**src/rtl/imem_arbiter.sv**
```systemverilog
// imem_arbiter: round-robin sharing of one fixed-latency, single-port
// instruction memory between two core fetch stages, with per-core flush.
//
// Ports:
//   clk, rst             clock, asynchronous active-high reset
//   req0/1, addr0/1      fetch request and word-aligned byte address per core
//   flush0/1             discard the core's in-flight fetch
//   valid0/1, rdata0/1   registered one-cycle response pulse and held data word
//   stall0/1             combinational req & ~valid
//   mem_en, mem_addr     combinational memory read strobe and address
//   mem_rdata            read word, valid MEM_LAT cycles after mem_en
module imem_arbiter #(
    parameter int unsigned W_CPU   = 32,
    parameter int unsigned MEM_LAT = 2
) (
    input  logic             clk,
    input  logic             rst,
    input  logic             req0,
    input  logic             req1,
    input  logic [W_CPU-1:0] addr0,
    input  logic [W_CPU-1:0] addr1,
    input  logic             flush0,
    input  logic             flush1,
    output logic             valid0,
    output logic             valid1,
    output logic [W_CPU-1:0] rdata0,
    output logic [W_CPU-1:0] rdata1,
    output logic             stall0,
    output logic             stall1,
    output logic             mem_en,
    output logic [W_CPU-1:0] mem_addr,
    input  logic [W_CPU-1:0] mem_rdata
);

    // One in-flight read: occupied, owning core, discarded by a flush.
    typedef struct packed {
        logic vld;
        logic id;
        logic kill;
    } slot_t;

    logic                     prio;
    logic [1:0]               pending;
    logic [1:0]               pending_n;
    logic [1:0]               req;
    logic [1:0]               flush;
    logic [1:0]               elig;
    logic                     grant;
    logic                     gnt_id;
    slot_t [MEM_LAT-1:0]      slots;
    slot_t [MEM_LAT-1:0]      slots_k;
    slot_t [MEM_LAT-1:0]      slots_n;
    slot_t                    slot_new;
    slot_t                    tail;
    logic                     retire;

    assign req   = {req1, req0};
    assign flush = {flush1, flush0};

    // Issue: eligible cores, tie broken by prio.
    assign elig     = req & ~pending & ~flush & {2{~rst}};
    assign grant    = |elig;
    assign gnt_id   = (&elig) ? prio : elig[1];
    assign mem_en   = grant;
    assign mem_addr = grant ? (gnt_id ? addr1 : addr0) : '0;

    assign stall0 = req0 & ~valid0 & ~rst;
    assign stall1 = req1 & ~valid1 & ~rst;

    // A flush kills every in-flight slot of that core, including one retiring now.
    for (genvar i = 0; i < MEM_LAT; i++) begin : g_kill
        assign slots_k[i] = {slots[i].vld, slots[i].id,
                             slots[i].kill | (slots[i].vld & flush[slots[i].id])};
    end

    assign slot_new = {grant, gnt_id, 1'b0};

    // Age pipeline: entry at index MEM_LAT-1 lines up with mem_rdata.
    if (MEM_LAT == 1) begin : g_shift1
        assign slots_n[0] = slot_new;
    end else begin : g_shiftn
        assign slots_n = {slots_k[MEM_LAT-2:0], slot_new};
    end

    assign tail   = slots_k[MEM_LAT-1];
    assign retire = tail.vld & ~tail.kill;

    // Pending clears after the valid cycle or on flush; set by a grant.
    always_comb begin
        pending_n = pending & ~{valid1, valid0} & ~flush;
        if (grant) begin
            pending_n[gnt_id] = 1'b1;
        end
    end

    // Arbitration state and slot pipeline.
    always_ff @(posedge clk or posedge rst) begin
        if (rst) begin
            prio    <= 1'b0;
            pending <= 2'b00;
            slots   <= '0;
        end else begin
            pending <= pending_n;
            slots   <= slots_n;
            if (grant) begin
                prio <= ~gnt_id;
            end
        end
    end

    // Response registers: one-cycle valid pulse, data held between pulses.
    always_ff @(posedge clk or posedge rst) begin
        if (rst) begin
            valid0 <= 1'b0;
            valid1 <= 1'b0;
            rdata0 <= '0;
            rdata1 <= '0;
        end else begin
            valid0 <= retire & ~tail.id;
            valid1 <= retire & tail.id;
            if (retire && !tail.id) begin
                rdata0 <= mem_rdata;
            end
            if (retire && tail.id) begin
                rdata1 <= mem_rdata;
            end
        end
    end

endmodule
```
**config.mk**
```make
export PLATFORM = asap7
export DESIGN_NAME = imem_arbiter
export DESIGN_NICKNAME = d
export VERILOG_FILES = /design/src/rtl/imem_arbiter.sv
export SDC_FILE = /design/constraint.sdc
export NUM_CORES = 1
export LEC_CHECK = 0
export BUFFER_PORTS_ARGS = -buffer_cell BUFx2_ASAP7_75t_R
export CORE_MARGIN = 1.2
export CORE_UTILIZATION = 40
export CORNER = BC
export DETAILED_ROUTE_END_ITERATION = 6
export HOLD_SLACK_MARGIN = 12.0
export PLACE_DENSITY = 0.8
export SYNTH_ARGS = -nofsm -noshare
export SYNTH_HDL_FRONTEND = slang
export SYNTH_SLANG_ARGS = --single-unit
```
**constraint.sdc**
```tcl
# times in ps, capacitances in fF
create_clock -name clk -period 240 [get_ports clk]
set_clock_uncertainty 20 [all_clocks]
set_input_delay 48 -clock clk [delete_from_list [all_inputs] [get_ports clk]]
set_output_delay 48 -clock clk [all_outputs]
set_load 0.5 [all_outputs]
```
### After elaboration in Yosys (flattened, before gate mapping)

Cells that the tools add are included.

| cells by class | value |
|---|---|
| order comparisons | 4 |
| muxes and demuxes | 10 |
| bitwise logic cells | 25 |
| reduce and logical (&&, ||, !) cells | 6 |

Operators with widths:

| operator | count |
|---|---|
| 32-bit two-way mux | 2 |
| 2-bit AND | 5 |
| 1-bit AND | 9 |
| 1-bit by 2-bit less-than comparator with 1-bit output (second input constant) | 3 |
| 1-bit two-way mux | 6 |
| 1-bit inverter | 6 |
| 2-bit inverter | 3 |
| 1-bit logical AND | 3 |
| 2-bit two-way mux | 1 |
| 2-bit bitwise OR | 1 |
| 2-bit AND reduction | 1 |
| 2-bit OR reduction | 1 |
| 1-bit demux with 1-bit select | 1 |
| 1-bit greater-or-equal comparator (second input constant) | 1 |
| 1-bit logical NOT | 1 |
| 1-bit bitwise OR | 1 |

| word-level totals | value |
|---|---|
| flip-flop bits (word level) | 74 |
| output and inout port bits | 101 |

### Depth between registers and ports, before layout

Gate-level depths: netlist (run 1).

| depth | value |
|---|---|
| depth in word-level cells | 12 |
| depth in mapped cells | 4 |
| depth with buffers taken out | 3 |

### Worst setup path after synthesis (run 1)

No wires, ideal clock.

| timing path | value |
|---|---|
| path type | input to output |
| from | in rst |
| to | out mem_addr[18] |
| arrival time | 197.2 ps |
| required time | 172.0 ps |
| setup slack | -25.2 ps |
| stages | 4 |
| buffers on the path | 1 |
| cells stage by stage | INVx1 -> BUFx3 -> AND5x1 -> AO32x1 |

| between the ends | value |
|---|---|
| word-level cells in the longest chain between the ends | 6 |
| elaborated cells on any way between the ends | 7 |

Ends and longest elaborated chain:

| item | RTL line | RTL |
|---|---|---|
| start, declared | 17 | `input logic rst,` |
| 1-bit inverter * | 61 | `assign elig = req & ~pending & ~flush & {2{~rst}};` |
| 2-bit AND * | 61 |  |
| 2-bit AND reduction | 63 | `assign gnt_id = (&elig) ? prio : elig[1];` |
| 1-bit two-way mux | 63 |  |
| 32-bit two-way mux | 65 | `assign mem_addr = grant ? (gnt_id ? addr1 : addr0) : '0;` |
| 32-bit two-way mux * | 65 |  |
| end, declared | 31 | `output logic [W_CPU-1:0] mem_addr,` |

Mark *: on every way between the ends. The rest lies on a longest branch, timed or not.

### Worst setup path after layout (run 1)

| timing path | value |
|---|---|
| from | reg pending[0] |
| to | out mem_addr[7] |

| between the ends | value |
|---|---|
| word-level cells in the longest chain between the ends | 8 |
| elaborated cells on any way between the ends | 9 |

Ends and longest elaborated chain:

| item | RTL line | RTL |
|---|---|---|
| start, declared | 43 | `logic [1:0] pending;` |
| start signal, assigned | 103 | `pending <= pending_n;` |
| 2-bit inverter * | 61 |  |
| 2-bit AND * (3 in series) | 61 |  |
| 2-bit AND reduction | 63 |  |
| 1-bit two-way mux | 63 |  |
| 32-bit two-way mux | 65 |  |
| 32-bit two-way mux * | 65 |  |

Marks and branches as above.

==> results.sh, run 1 <==
export IMPL_outcome="finished with violations"
export IMPL_violations="setup timing"
export IMPL_die_h_um=14.5
export IMPL_syn_area_sq_um=58.5
export IMPL_wl_m4_um=293
export IMPL_worstPathRequired_ps=172
export IMPL_p_int_uw=1080
export IMPL_leakage_uw=0.0401
export IMPL_htreeDepth=3
export IMPL_p_per_area_mw_per_mm2=18700
export IMPL_tightest_slew_ps=131
export IMPL_wirelength_mm=1.75
export IMPL_worstSetupPathType="register to primary output"
export IMPL_synth_most_common_cell="INVx1"
export IMPL_setup_viol=33
export IMPL_maxSlewViolCount=0
export IMPL_synth_cells=414
export IMPL_cts_tree="built"
export IMPL_synth_area_per_cell_sq_um=0.141
export IMPL_cp_max_fo=16
export IMPL_ys_seq_area_share_pct=47.9
export IMPL_synth_seq_cells=74
export IMPL_die_w_um=14.5
export IMPL_wl_m3_um=789
export IMPL_drive_above_1_share_pct=47.1
export IMPL_pwr_share_clk_pct=23.8
export IMPL_n_antenna_cell=0
export IMPL_rsz0062_at_grt="yes"
export IMPL_pwr_share_comb_pct=35.9
export IMPL_clockBufferDepth=2
export IMPL_hold_start="flush0"
export IMPL_gr_usage_all_layers_pct=9.99
export IMPL_dr_total_vias=5750
export IMPL_place_congestion=0.566
export IMPL_synthTopCellsByArea="DFFASRHQNx1 (48%), OR5x1 (13%), OA21x2 (11%)"
export IMPL_routedWlPerCell_um=2.26
export IMPL_sw_frac_of_total_pct=29.1
export IMPL_holdWs_ps=13.6
export IMPL_irDropWorstVdd_mv=4.89
export IMPL_drtIter0Drc=232
export IMPL_fill_cells=739
export IMPL_yosysTopAreaCellShare_pct=47.9
export IMPL_hold_path_class="primary input to register"
export IMPL_seqPwrFrac_pct=40.3
export IMPL_power_switching_uw=443
export IMPL_crit_slowest_cell="DFFASRHQNx1"
export IMPL_overflow=0
export IMPL_max_freq_mhz=3680
export IMPL_async_flop_share_pct=100
export IMPL_critPathLaunch="pending[0]$_DFF_PP0_"
export IMPL_fin_ws_ps=-32.0
export IMPL_synth_area_leader_cell="DFFASRHQNx1"
export IMPL_yosys_warnings=1
export IMPL_end_kind="primary output"
export IMPL_path_clk_slew_ps=18
export IMPL_coreArea_sq_um=143
export IMPL_drc=0
export IMPL_cts_made_buffers=9
export IMPL_cts_sinks=74
export IMPL_grt_pass1_wl_mm=2.73
export IMPL_cts_root_buf="BUFx4"
export IMPL_via_per_inst=7.43
export IMPL_r2r_start="slots[5]$_DFF_PP0_"
export IMPL_insertion_delay_ps=46
export IMPL_io_buffers=202
export IMPL_rows=44
export IMPL_postRouteAntennaNets=0
export IMPL_grt_start_max_net_pins=76
export IMPL_dieArea_sq_um=210
export IMPL_synth_commonest_cells="INVx1 (79), DFFASRHQNx1 (74), OR5x1 (66)"
export IMPL_drt_m2_wl_um=584
export IMPL_cp_cell_sequence="INVx1 > OR5x1 > BUFx6f > AO32x1 > BUFx3"
export IMPL_first_global_vias=5313
export IMPL_place_hpwl_mm=1.25
export IMPL_crit_arrival_ps=204
export IMPL_yosysUniqueCellTypes=15
export IMPL_period_share_pct=113
export IMPL_slew_headroom_pct=59.1
export IMPL_firstDrtPassIters=4
export IMPL_setup_tns_ps=-971
export IMPL_critPathMaxStageDelay_ps=45
export IMPL_synth_ff_type="DFFASRHQNx1"
export IMPL_start_util_pct=40.9
export IMPL_io_pins=203
export IMPL_nNetsFinal=784
export IMPL_maxCapViolCount=0
export IMPL_min_period_ps=272
export IMPL_area_growth_synth_to_final_pct=38.8
export IMPL_design_power_total_uw=1520
export IMPL_cp_start_kind="register"
export IMPL_hold_violations=0
## worst max-delay path: cells and delay by family, from the launching register on
family / cells / cell delay, ps
DFF: 1 / 45
buffers and inverters: 3 / 43
and+or+nand+nor: 1 / 41
AOI/OAI and AO/OA: 1 / 25
## registers in the layout (all words and copies together) (netlist names)
name and cells:
rdata1 32, valid0 1, slots 5, pending 2
prio 1, valid1 1, rdata0 32
## repair_timing
action,in CTS,in global routing
setup endpoints to repair,33,33
resized for setup,41,3
setup buffers,3,1
pin swaps,1,1
hold buffers,1,1
cloned,3,1
endpoints found under the hold margin,1,4
## final cells by class
type | count | area (sq um) | share of cell area [%]
sequential | 74 | 28.1 | 34.5
multi-input combinational | 208 | 23.1 | 28.4
timing repair buffer | 236 | 18.8 | 23.2
inverter | 79 | 3.47 | 4.27
tie | 74 | 3.24 | 3.98
tap | 88 | 2.57 | 3.16
clock buffer | 13 | 1.79 | 2.21
clock inverter | 2 | 0.190 | 0.233
## stage by stage
step	std cells	utilization, %	cell area, sq um	setup WS (ps)
2_1_floorplan	487	-	61.8	6.01
3_3_place_gp	749	54.3	77.7	4.53
3_5_place_dp	749	54.3	77.7	0.801
4_1_cts	771	56.6	80.9	-32.1
5_1_grt	774	56.8	81.2	-38.8
6_report	774	56.8	81.2	-32.0
## worst paths after layout
kind | endpoint | depth (start not counted) | slack (ps)
max | mem_addr[7] | 5 | -32
min reg2reg | slots[4]$_DFF_PP0_ | 1 | 18
max reg2reg | rdata0[30]$_DFFE_PP0P_ | 3 | 48
min | pending[0]$_DFF_PP0_ | 3 | 14
max in group asynchronous | rdata0[13]$_DFFE_PP0P_ | 4 | 131
min in group asynchronous | prio$_DFFE_PP0P_ | 4 | 23
## per-layer routing
layer | vias up | global-route usage (%) | part of all wire, %
M1 | 2046 | - | -
M2 | 3036 | 22.2 | 33
M3 | 565 | 18.3 | 45
M4 | 103 | 5.69 | 17
M5 | 0 | 3.04 | 4.7
M6 | 0 | 0 | 0
M7 | - | 0 | 0
## power by group through the flow
stage               clock, uW  combinational (uW)  sequential, uW
global route              380                 576             619
floorplan                   0                 311             622
global placement            0                 528             625
finish                    363                 546             614
CTS                       366                 548             614
detailed placement          0                 533             626
## cell usage in the layout (no fill, tap or decap), drive strengths merged
| cell type | count |
|---|---|
| BUF | 249 |
| INV | 81 |
| DFFASRHQN | 74 |
| TIEHI | 74 |
| OR5 | 66 |
| OA21 | 65 |
| AO32 | 34 |
| AND5 | 32 |
| AND4 | 4 |
| AND2 | 3 |
| AND3 | 2 |
| OR2 | 1 |
| AO21 | 1 |
## logic make-up (layout without fill, tap and decap cells)
| group | after synthesis | after routing | synth area share, % |
|---|---|---|---|
| flip-flops | 74 | 74 | 47.9 |
| AO/OA/AOI/OAI | 100 | 100 | 18.3 |
| buffers and inverters | 131 | 330 | 12.6 |
| other | 1 | 74 | 0.0747 |
| AND/OR/NAND/NOR | 108 | 108 | 21.2 |
(Power assumes the default switching activity.)
==> run 2, diff against run 1 <==
--- a/config.mk
+++ b/config.mk
@@ -5,13 +5,14 @@
 export SDC_FILE = /design/constraint.sdc
 export NUM_CORES = 1
 export LEC_CHECK = 0
+export ABC_AREA = 1
 export BUFFER_PORTS_ARGS = -buffer_cell BUFx2_ASAP7_75t_R
 export CORE_MARGIN = 1.2
-export CORE_UTILIZATION = 40
+export CORE_UTILIZATION = 52
 export CORNER = BC
 export DETAILED_ROUTE_END_ITERATION = 6
 export HOLD_SLACK_MARGIN = 12.0
-export PLACE_DENSITY = 0.8
+export PLACE_DENSITY = 0.91
 export SYNTH_ARGS = -nofsm -noshare
 export SYNTH_HDL_FRONTEND = slang
 export SYNTH_SLANG_ARGS = --single-unit
==> constraint.sdc (replaced) <==
# times in ps, capacitances in fF
create_clock -name clk -period 290 [get_ports clk]
set_clock_uncertainty 20 [all_clocks]
set_input_delay 58 -clock clk [delete_from_list [all_inputs] [get_ports clk]]
set_output_delay 58 -clock clk [all_outputs]
set_load 0.5 [all_outputs]
==> run 2 against run 1 <==
  * The flow still finishes with violations (setup timing)
  * Largest cell class is now multi-input gates
  * Count of clock-buffer cells in the layout shrank 2
  * Clock power down 26%
  * Critical path depth increased by 1
  * Area after synthesis is 24% higher
==> results.sh, run 2 <==
export IMPL_design_power_total_uw=1330
export IMPL_synth_area_per_cell_sq_um=0.135
export IMPL_hold_violations=0
export IMPL_pwr_share_comb_pct=38.8
export IMPL_period_share_pct=100
export IMPL_async_flop_share_pct=100
export IMPL_firstDrtPassIters=3
export IMPL_top_regs="rdata0: 32 flops, rdata1: 32 flops, slots: 5 flops"
export IMPL_yosysTopAreaCellShare_pct=38.7
export IMPL_hold_path_class="register to register"
export IMPL_power_switching_uw=452
export IMPL_synthTopCellsByArea="DFFASRHQNx1 (39%), NAND2x1 (9.0%), AO21x1 (8.0%)"
export IMPL_synth_most_common_cell="INVx1"
export IMPL_ys_seq_area_share_pct=38.7
export IMPL_first_global_vias=5657
export IMPL_worst_r2r_path_depth=5
export IMPL_sw_frac_of_total_pct=34.0
export IMPL_io_pins=203
export IMPL_drive_above_1_share_pct=37.0
export IMPL_maxSlewViolCount=0
export IMPL_coreArea_sq_um=137
export IMPL_gr_usage_all_layers_pct=10.5
export IMPL_dieArea_sq_um=202
export IMPL_yosys_warnings=1
export IMPL_tightest_slew_ps=189
export IMPL_rows=43
export IMPL_cp_max_fo=25
export IMPL_synth_ff_type="DFFASRHQNx1"
export IMPL_seqPwrFrac_pct=41.1
export IMPL_cts_tree="built"
export IMPL_min_period_ps=291
export IMPL_syn_area_sq_um=72.6
export IMPL_grt_start_max_net_pins=75
export IMPL_cts_root_buf="BUFx4"
export IMPL_fin_ws_ps=-1.41
export IMPL_p_per_area_mw_per_mm2=13800
export IMPL_max_freq_mhz=3430
export IMPL_synth_area_leader_cell="DFFASRHQNx1"
export IMPL_area_growth_synth_to_final_pct=32.3
export IMPL_worstSetupPathType="register to primary output"
export IMPL_utilization_pct=70.2
export IMPL_dr_total_vias=5716
export IMPL_r2r_slack_ps=78
export IMPL_cp_start_kind="register"
export IMPL_setup_viol=5
export IMPL_worstReg2RegEnd="rdata0[19]$_DFFE_PP0P_"
export IMPL_rsz0062_at_grt="yes"
export IMPL_holdWs_ps=13.9
export IMPL_cts_sinks=74
export IMPL_path_clk_slew_ps=18
export IMPL_violations="setup timing"
export IMPL_p_int_uw=878
export IMPL_final_common_cell="BUFx2"
export IMPL_r2r_start="slots[3]$_DFF_PP0_"
export IMPL_drc=0
export IMPL_crit_arrival_ps=213
export IMPL_clockBufferDepth=2
export IMPL_synth_seq_cells=74
export IMPL_n_antenna_cell=0
export IMPL_cts_made_buffers=9
export IMPL_outcome="finished with violations"
export IMPL_maxCapViolCount=0
export IMPL_slew_headroom_pct=40.8
export IMPL_hold_start="slots[2]$_DFF_PP0_"
export IMPL_place_congestion=0.556
export IMPL_postRouteAntennaNets=0
export IMPL_synth_commonest_cells="INVx1 (108), NAND2x1 (75), DFFASRHQNx1 (74)"
export IMPL_final_cell_mix="BUFx2 (234), INVx1 (108), NAND2x1 (75)"
export IMPL_start_util_pct=53.1
export IMPL_yosysUniqueCellTypes=25
export IMPL_grt_pass1_wl_mm=2.72
export IMPL_hold_end="slots[5]$_DFF_PP0_"
export IMPL_overflow=0
export IMPL_via_per_inst=6.15
export IMPL_insertion_delay_ps=47
export IMPL_io_buffers=202
export IMPL_worstPathRequired_ps=212
export IMPL_hold_path_depth=1
export IMPL_die_h_um=14.2
export IMPL_irDropWorstVdd_mv=6.81
export IMPL_place_hpwl_mm=1.31
export IMPL_nNetsFinal=941
export IMPL_end_kind="primary output"
export IMPL_wirelength_mm=1.75
export IMPL_leakage_uw=0.0486
export IMPL_pwr_share_clk_pct=20.1
export IMPL_drtIter0Drc=88
export IMPL_die_w_um=14.2
export IMPL_routedWlPerCell_um=1.88
export IMPL_htreeDepth=3
export IMPL_synth_cells=538
[run 2: repair_timing]
item	CTS	global route
endpoints found under the setup margin	25	32
hold endpoints to repair	34	0
setup buffers	0	2
pin swaps	0	4
gates resized for setup	6	8
hold buffers	33	0
[run 2: cell families (layout without fill, tap and decap cells)]
kind of cell / count (synthesis) / after routing / synth area share [%]
compound gates: 101 / 101 / 13.5
buf+inv: 147 / 380 / 12.2
flops: 74 / 74 / 38.7
other cells: 1 / 74 / 0.0603
simple gates: 215 / 215 / 35.6
[run 2: area by class of cell]
cell class / instances / area (sq um)
Multi-Input combinational cell: 316 / 35.8
Tap cell: 86 / 2.51
Sequential cell: 74 / 28.1
Timing Repair Buffer: 254 / 19.7
Tie cell: 74 / 3.24
Inverter: 110 / 4.97
Clock buffer: 11 / 1.33
Clock inverter: 5 / 0.423
Fill cell: 663 / 40.7
[run 2: per-stage QoR]
stage / setup WS, ps / setup TNS (ps) / std cells / instance area (sq um)
6_report: -1.41 / -4.21 / 930 / 96.0
5_1_grt: -7.48 / -131 / 930 / 96.0
4_1_cts: 1.07 / 0 / 929 / 95.4
3_5_place_dp: 15.4 / 0 / 880 / 91.0
3_3_place_gp: 18.6 / 0 / 880 / 91.0
2_1_floorplan: 17.3 / 0 / 611 / 75.8
[run 2: how the worst max path moves through the flow]
| stage | start | to | slack (ps) | cells after the start |
|---|---|---|---|---|
| CTS | pending[0]$_DFF_PP0_ | mem_addr[16] | 1 | 6 |
| global placement | flush1 | mem_addr[14] | 19 | 8 |
| floorplan | rst | mem_addr[0] | 17 | 6 |
| finish | pending[0]$_DFF_PP0_ | mem_addr[4] | -1 | 6 |
| global route | pending[0]$_DFF_PP0_ | mem_addr[15] | -7 | 6 |
| detailed placement | flush1 | mem_addr[16] | 15 | 8 |
[run 2: worst max-delay path, stage by stage (launching register included)]
cell	delay, ps
DFFASRHQNx1	55
NAND2x2	23
BUFx12f	22
NOR3x1	21
OAI21x1	11
NAND2x2	7
BUFx2	14
[run 2: power groups by stage]
| stage | logic (uW) | registers [uW] | clock network (uW) |
|---|---|---|---|
| after detailed placement | 497 | 556 | 0 |
| after global routing | 543 | 551 | 282 |
| after CTS | 511 | 546 | 269 |
| after global placement | 492 | 552 | 0 |
| final | 515 | 546 | 268 |
| after floorplan | 301 | 547 | 0 |
[run 2: metal layers]
layer  GRT usage, %  up-vias  wire [um]
M3             20.7      474        829
M7                0        -          0
M4             6.93      111        300
M6                0        0          0
M5             3.38        2         98
M2             20.8     2931        519
M1                -     2198          -
==> run 3, diff against run 2 <==
--- a/config.mk
+++ b/config.mk
@@ -13,6 +13,7 @@
 export DETAILED_ROUTE_END_ITERATION = 6
 export HOLD_SLACK_MARGIN = 12.0
 export PLACE_DENSITY = 0.91
+export REMOVE_ABC_BUFFERS = 1
 export SYNTH_ARGS = -nofsm -noshare
 export SYNTH_HDL_FRONTEND = slang
 export SYNTH_SLANG_ARGS = --single-unit
==> run 3 against run 2 <==
  * The flow now finishes without violations
  * Clock power up 12%
  * Sequential cell count unchanged
  * Count of clock-buffer cells in the layout up 3
  * Die area unchanged
  * Cell count up 0.75%
  * Largest cell class unchanged
  * Fmax up 0.53%
  * Largest power group unchanged
  * Worst setup slack better by 1.5 ps
==> results.sh, run 3 (synthesis gave the netlist of run 2 again) <==
export IMPL_setup_viol=0
export IMPL_die_w_um=14.2
export IMPL_final_common_cell="BUFx2"
export IMPL_design_power_total_uw=1380
export IMPL_tightest_slew_ps=124
export IMPL_rows=43
export IMPL_wirelength_mm=1.83
export IMPL_postRouteAntennaNets=0
export IMPL_worstSetupPathType="register to primary output"
export IMPL_worstReg2RegEnd="rdata0[8]$_DFFE_PP0P_"
export IMPL_start_util_pct=53.1
export IMPL_pwr_share_comb_pct=38.9
export IMPL_r2r_slack_ps=82
export IMPL_p_int_uw=928
export IMPL_routedWlPerCell_um=1.96
export IMPL_hold_violations=0
export IMPL_maxCapViolCount=0
export IMPL_coreArea_sq_um=137
export IMPL_nNetsFinal=948
export IMPL_hold_path_class="register to register"
export IMPL_gr_usage_all_layers_pct=10.6
export IMPL_crit_arrival_ps=212
export IMPL_pwr_share_clk_pct=21.7
export IMPL_path_clk_slew_ps=18
export IMPL_insertion_delay_ps=47
export IMPL_place_congestion=0.547
export IMPL_crit_end="mem_addr[20]"
export IMPL_cts_sinks=74
export IMPL_max_freq_mhz=3450
export IMPL_dieArea_sq_um=202
export IMPL_firstDrtPassIters=4
export IMPL_place_hpwl_mm=1.34
export IMPL_io_buffers=202
export IMPL_io_pins=203
export IMPL_irDropWorstVdd_mv=5.90
export IMPL_drtIter0Drc=109
export IMPL_clockBufferDepth=2
export IMPL_setup_tns_ps=0
export IMPL_r2r_start="slots[3]$_DFF_PP0_"
export IMPL_min_period_ps=290
export IMPL_dr_total_vias=5848
export IMPL_cp_max_fo=14
export IMPL_maxSlewViolCount=0
export IMPL_seqPwrFrac_pct=39.4
export IMPL_drc=0
export IMPL_outcome="completed"
export IMPL_leakage_uw=0.0521
export IMPL_area_growth_synth_to_final_pct=37.6
export IMPL_top_regs="rdata0: 32 flops, rdata1: 32 flops, slots: 5 flops"
export IMPL_overflow=0
export IMPL_top_layer="M5"
export IMPL_end_kind="primary output"
export IMPL_wl_m4_um=343
export IMPL_die_h_um=14.2
export IMPL_cts_tree="built"
export IMPL_drive_above_1_share_pct=39.4
export IMPL_grt_start_max_net_pins=50
export IMPL_rsz0062_at_grt="yes"
export IMPL_slew_headroom_pct=61.2
export IMPL_p_per_area_mw_per_mm2=13800
export IMPL_cts_root_buf="BUFx4"
export IMPL_worst_r2r_path_depth=5
export IMPL_sw_frac_of_total_pct=32.8
export IMPL_htreeDepth=3
export IMPL_via_per_inst=6.24
export IMPL_wl_m3_um=876
export IMPL_cts_made_buffers=9
export IMPL_cp_start_kind="register"
export IMPL_n_antenna_cell=0
export IMPL_power_switching_uw=453
export IMPL_critPathLaunch="pending[0]$_DFF_PP0_"
export IMPL_grt_pass1_wl_mm=2.72
export IMPL_worstPathRequired_ps=212
export IMPL_final_cell_mix="BUFx2 (225), INVx1 (108), NAND2x1 (75)"
export IMPL_first_global_vias=5650
export IMPL_drt_m2_wl_um=555
export IMPL_period_share_pct=100
==> run 3: critical path, cell delays in order (launching register included) <==
cell         delay (ps)
DFFASRHQNx1          53
AND2x2               26
NAND3x2              13
BUFx10               24
NAND3x1              15
NAND2x2               9
BUFx2                14
==> run 3: final cells by class <==
type / instances / area, sq um
Multi-Input combinational cell: 316 / 37.8
Fill cell: 608 / 36.8
Sequential cell: 74 / 28.1
Timing Repair Buffer: 260 / 21.1
Inverter: 110 / 4.97
Tie cell: 74 / 3.24
Tap cell: 86 / 2.51
Clock buffer: 14 / 1.85
Clock inverter: 2 / 0.190
Timing Repair inverter: 1 / 0.0875
==> run 3: per-layer routing <==
| metal | vias to the layer above | track usage [%] |
|---|---|---|
| M1 | 2198 | - |
| M2 | 3078 | 20.5 |
| M3 | 499 | 21.0 |
| M4 | 73 | 7.97 |
| M5 | 0 | 2.51 |
| M6 | 0 | 0 |
| M7 | - | 0 |
==> run 3: worst min path at each step <==
stage,cells past startpoint,end,slack [ps],from
after global placement,1,slots[5]$_DFF_PP0_,13,slots[2]$_DFF_PP0_
after CTS,1,slots[5]$_DFF_PP0_,13,slots[2]$_DFF_PP0_
after global routing,1,slots[5]$_DFF_PP0_,15,slots[2]$_DFF_PP0_
after floorplan,1,slots[5]$_DFF_PP0_,13,slots[2]$_DFF_PP0_
after detailed placement,1,slots[5]$_DFF_PP0_,13,slots[2]$_DFF_PP0_
final,1,slots[5]$_DFF_PP0_,13,slots[2]$_DFF_PP0_
==> run 3: power groups by stage <==
stage               combinational, uW  clock (uW)  sequential [uW]
finish                            538         299              544
global route                      566         312              550
CTS                               517         301              545
detailed placement                501           0              556
global placement                  494           0              552
floorplan                         289           0              547
==> run 3: per-stage QoR <==
step                      hold slack, ps  worst slack (ps)  instances  utilization (%)  area, sq um
after global placement              13.3              11.4        881             67.0         91.5
final                               13.5             0.124        937             73.1         99.8
after CTS                           13.5             0.517        931             70.3         96.1
after floorplan                     12.6             -97.0        574                -         71.9
after global routing                14.7             -7.71        937             73.1         99.8
after detailed placement            13.4              10.4        881             67.0         91.5
==> run 3: timing repair <==
action                                  in CTS  in global routing
gates resized for setup                      1                 39
endpoints found under the hold margin       32                  0
hold buffers                                32                  0
setup buffers                                2                  2
cloned                                       0                  4
endpoints found under the setup margin      27                 33
pin swaps                                    1                 16
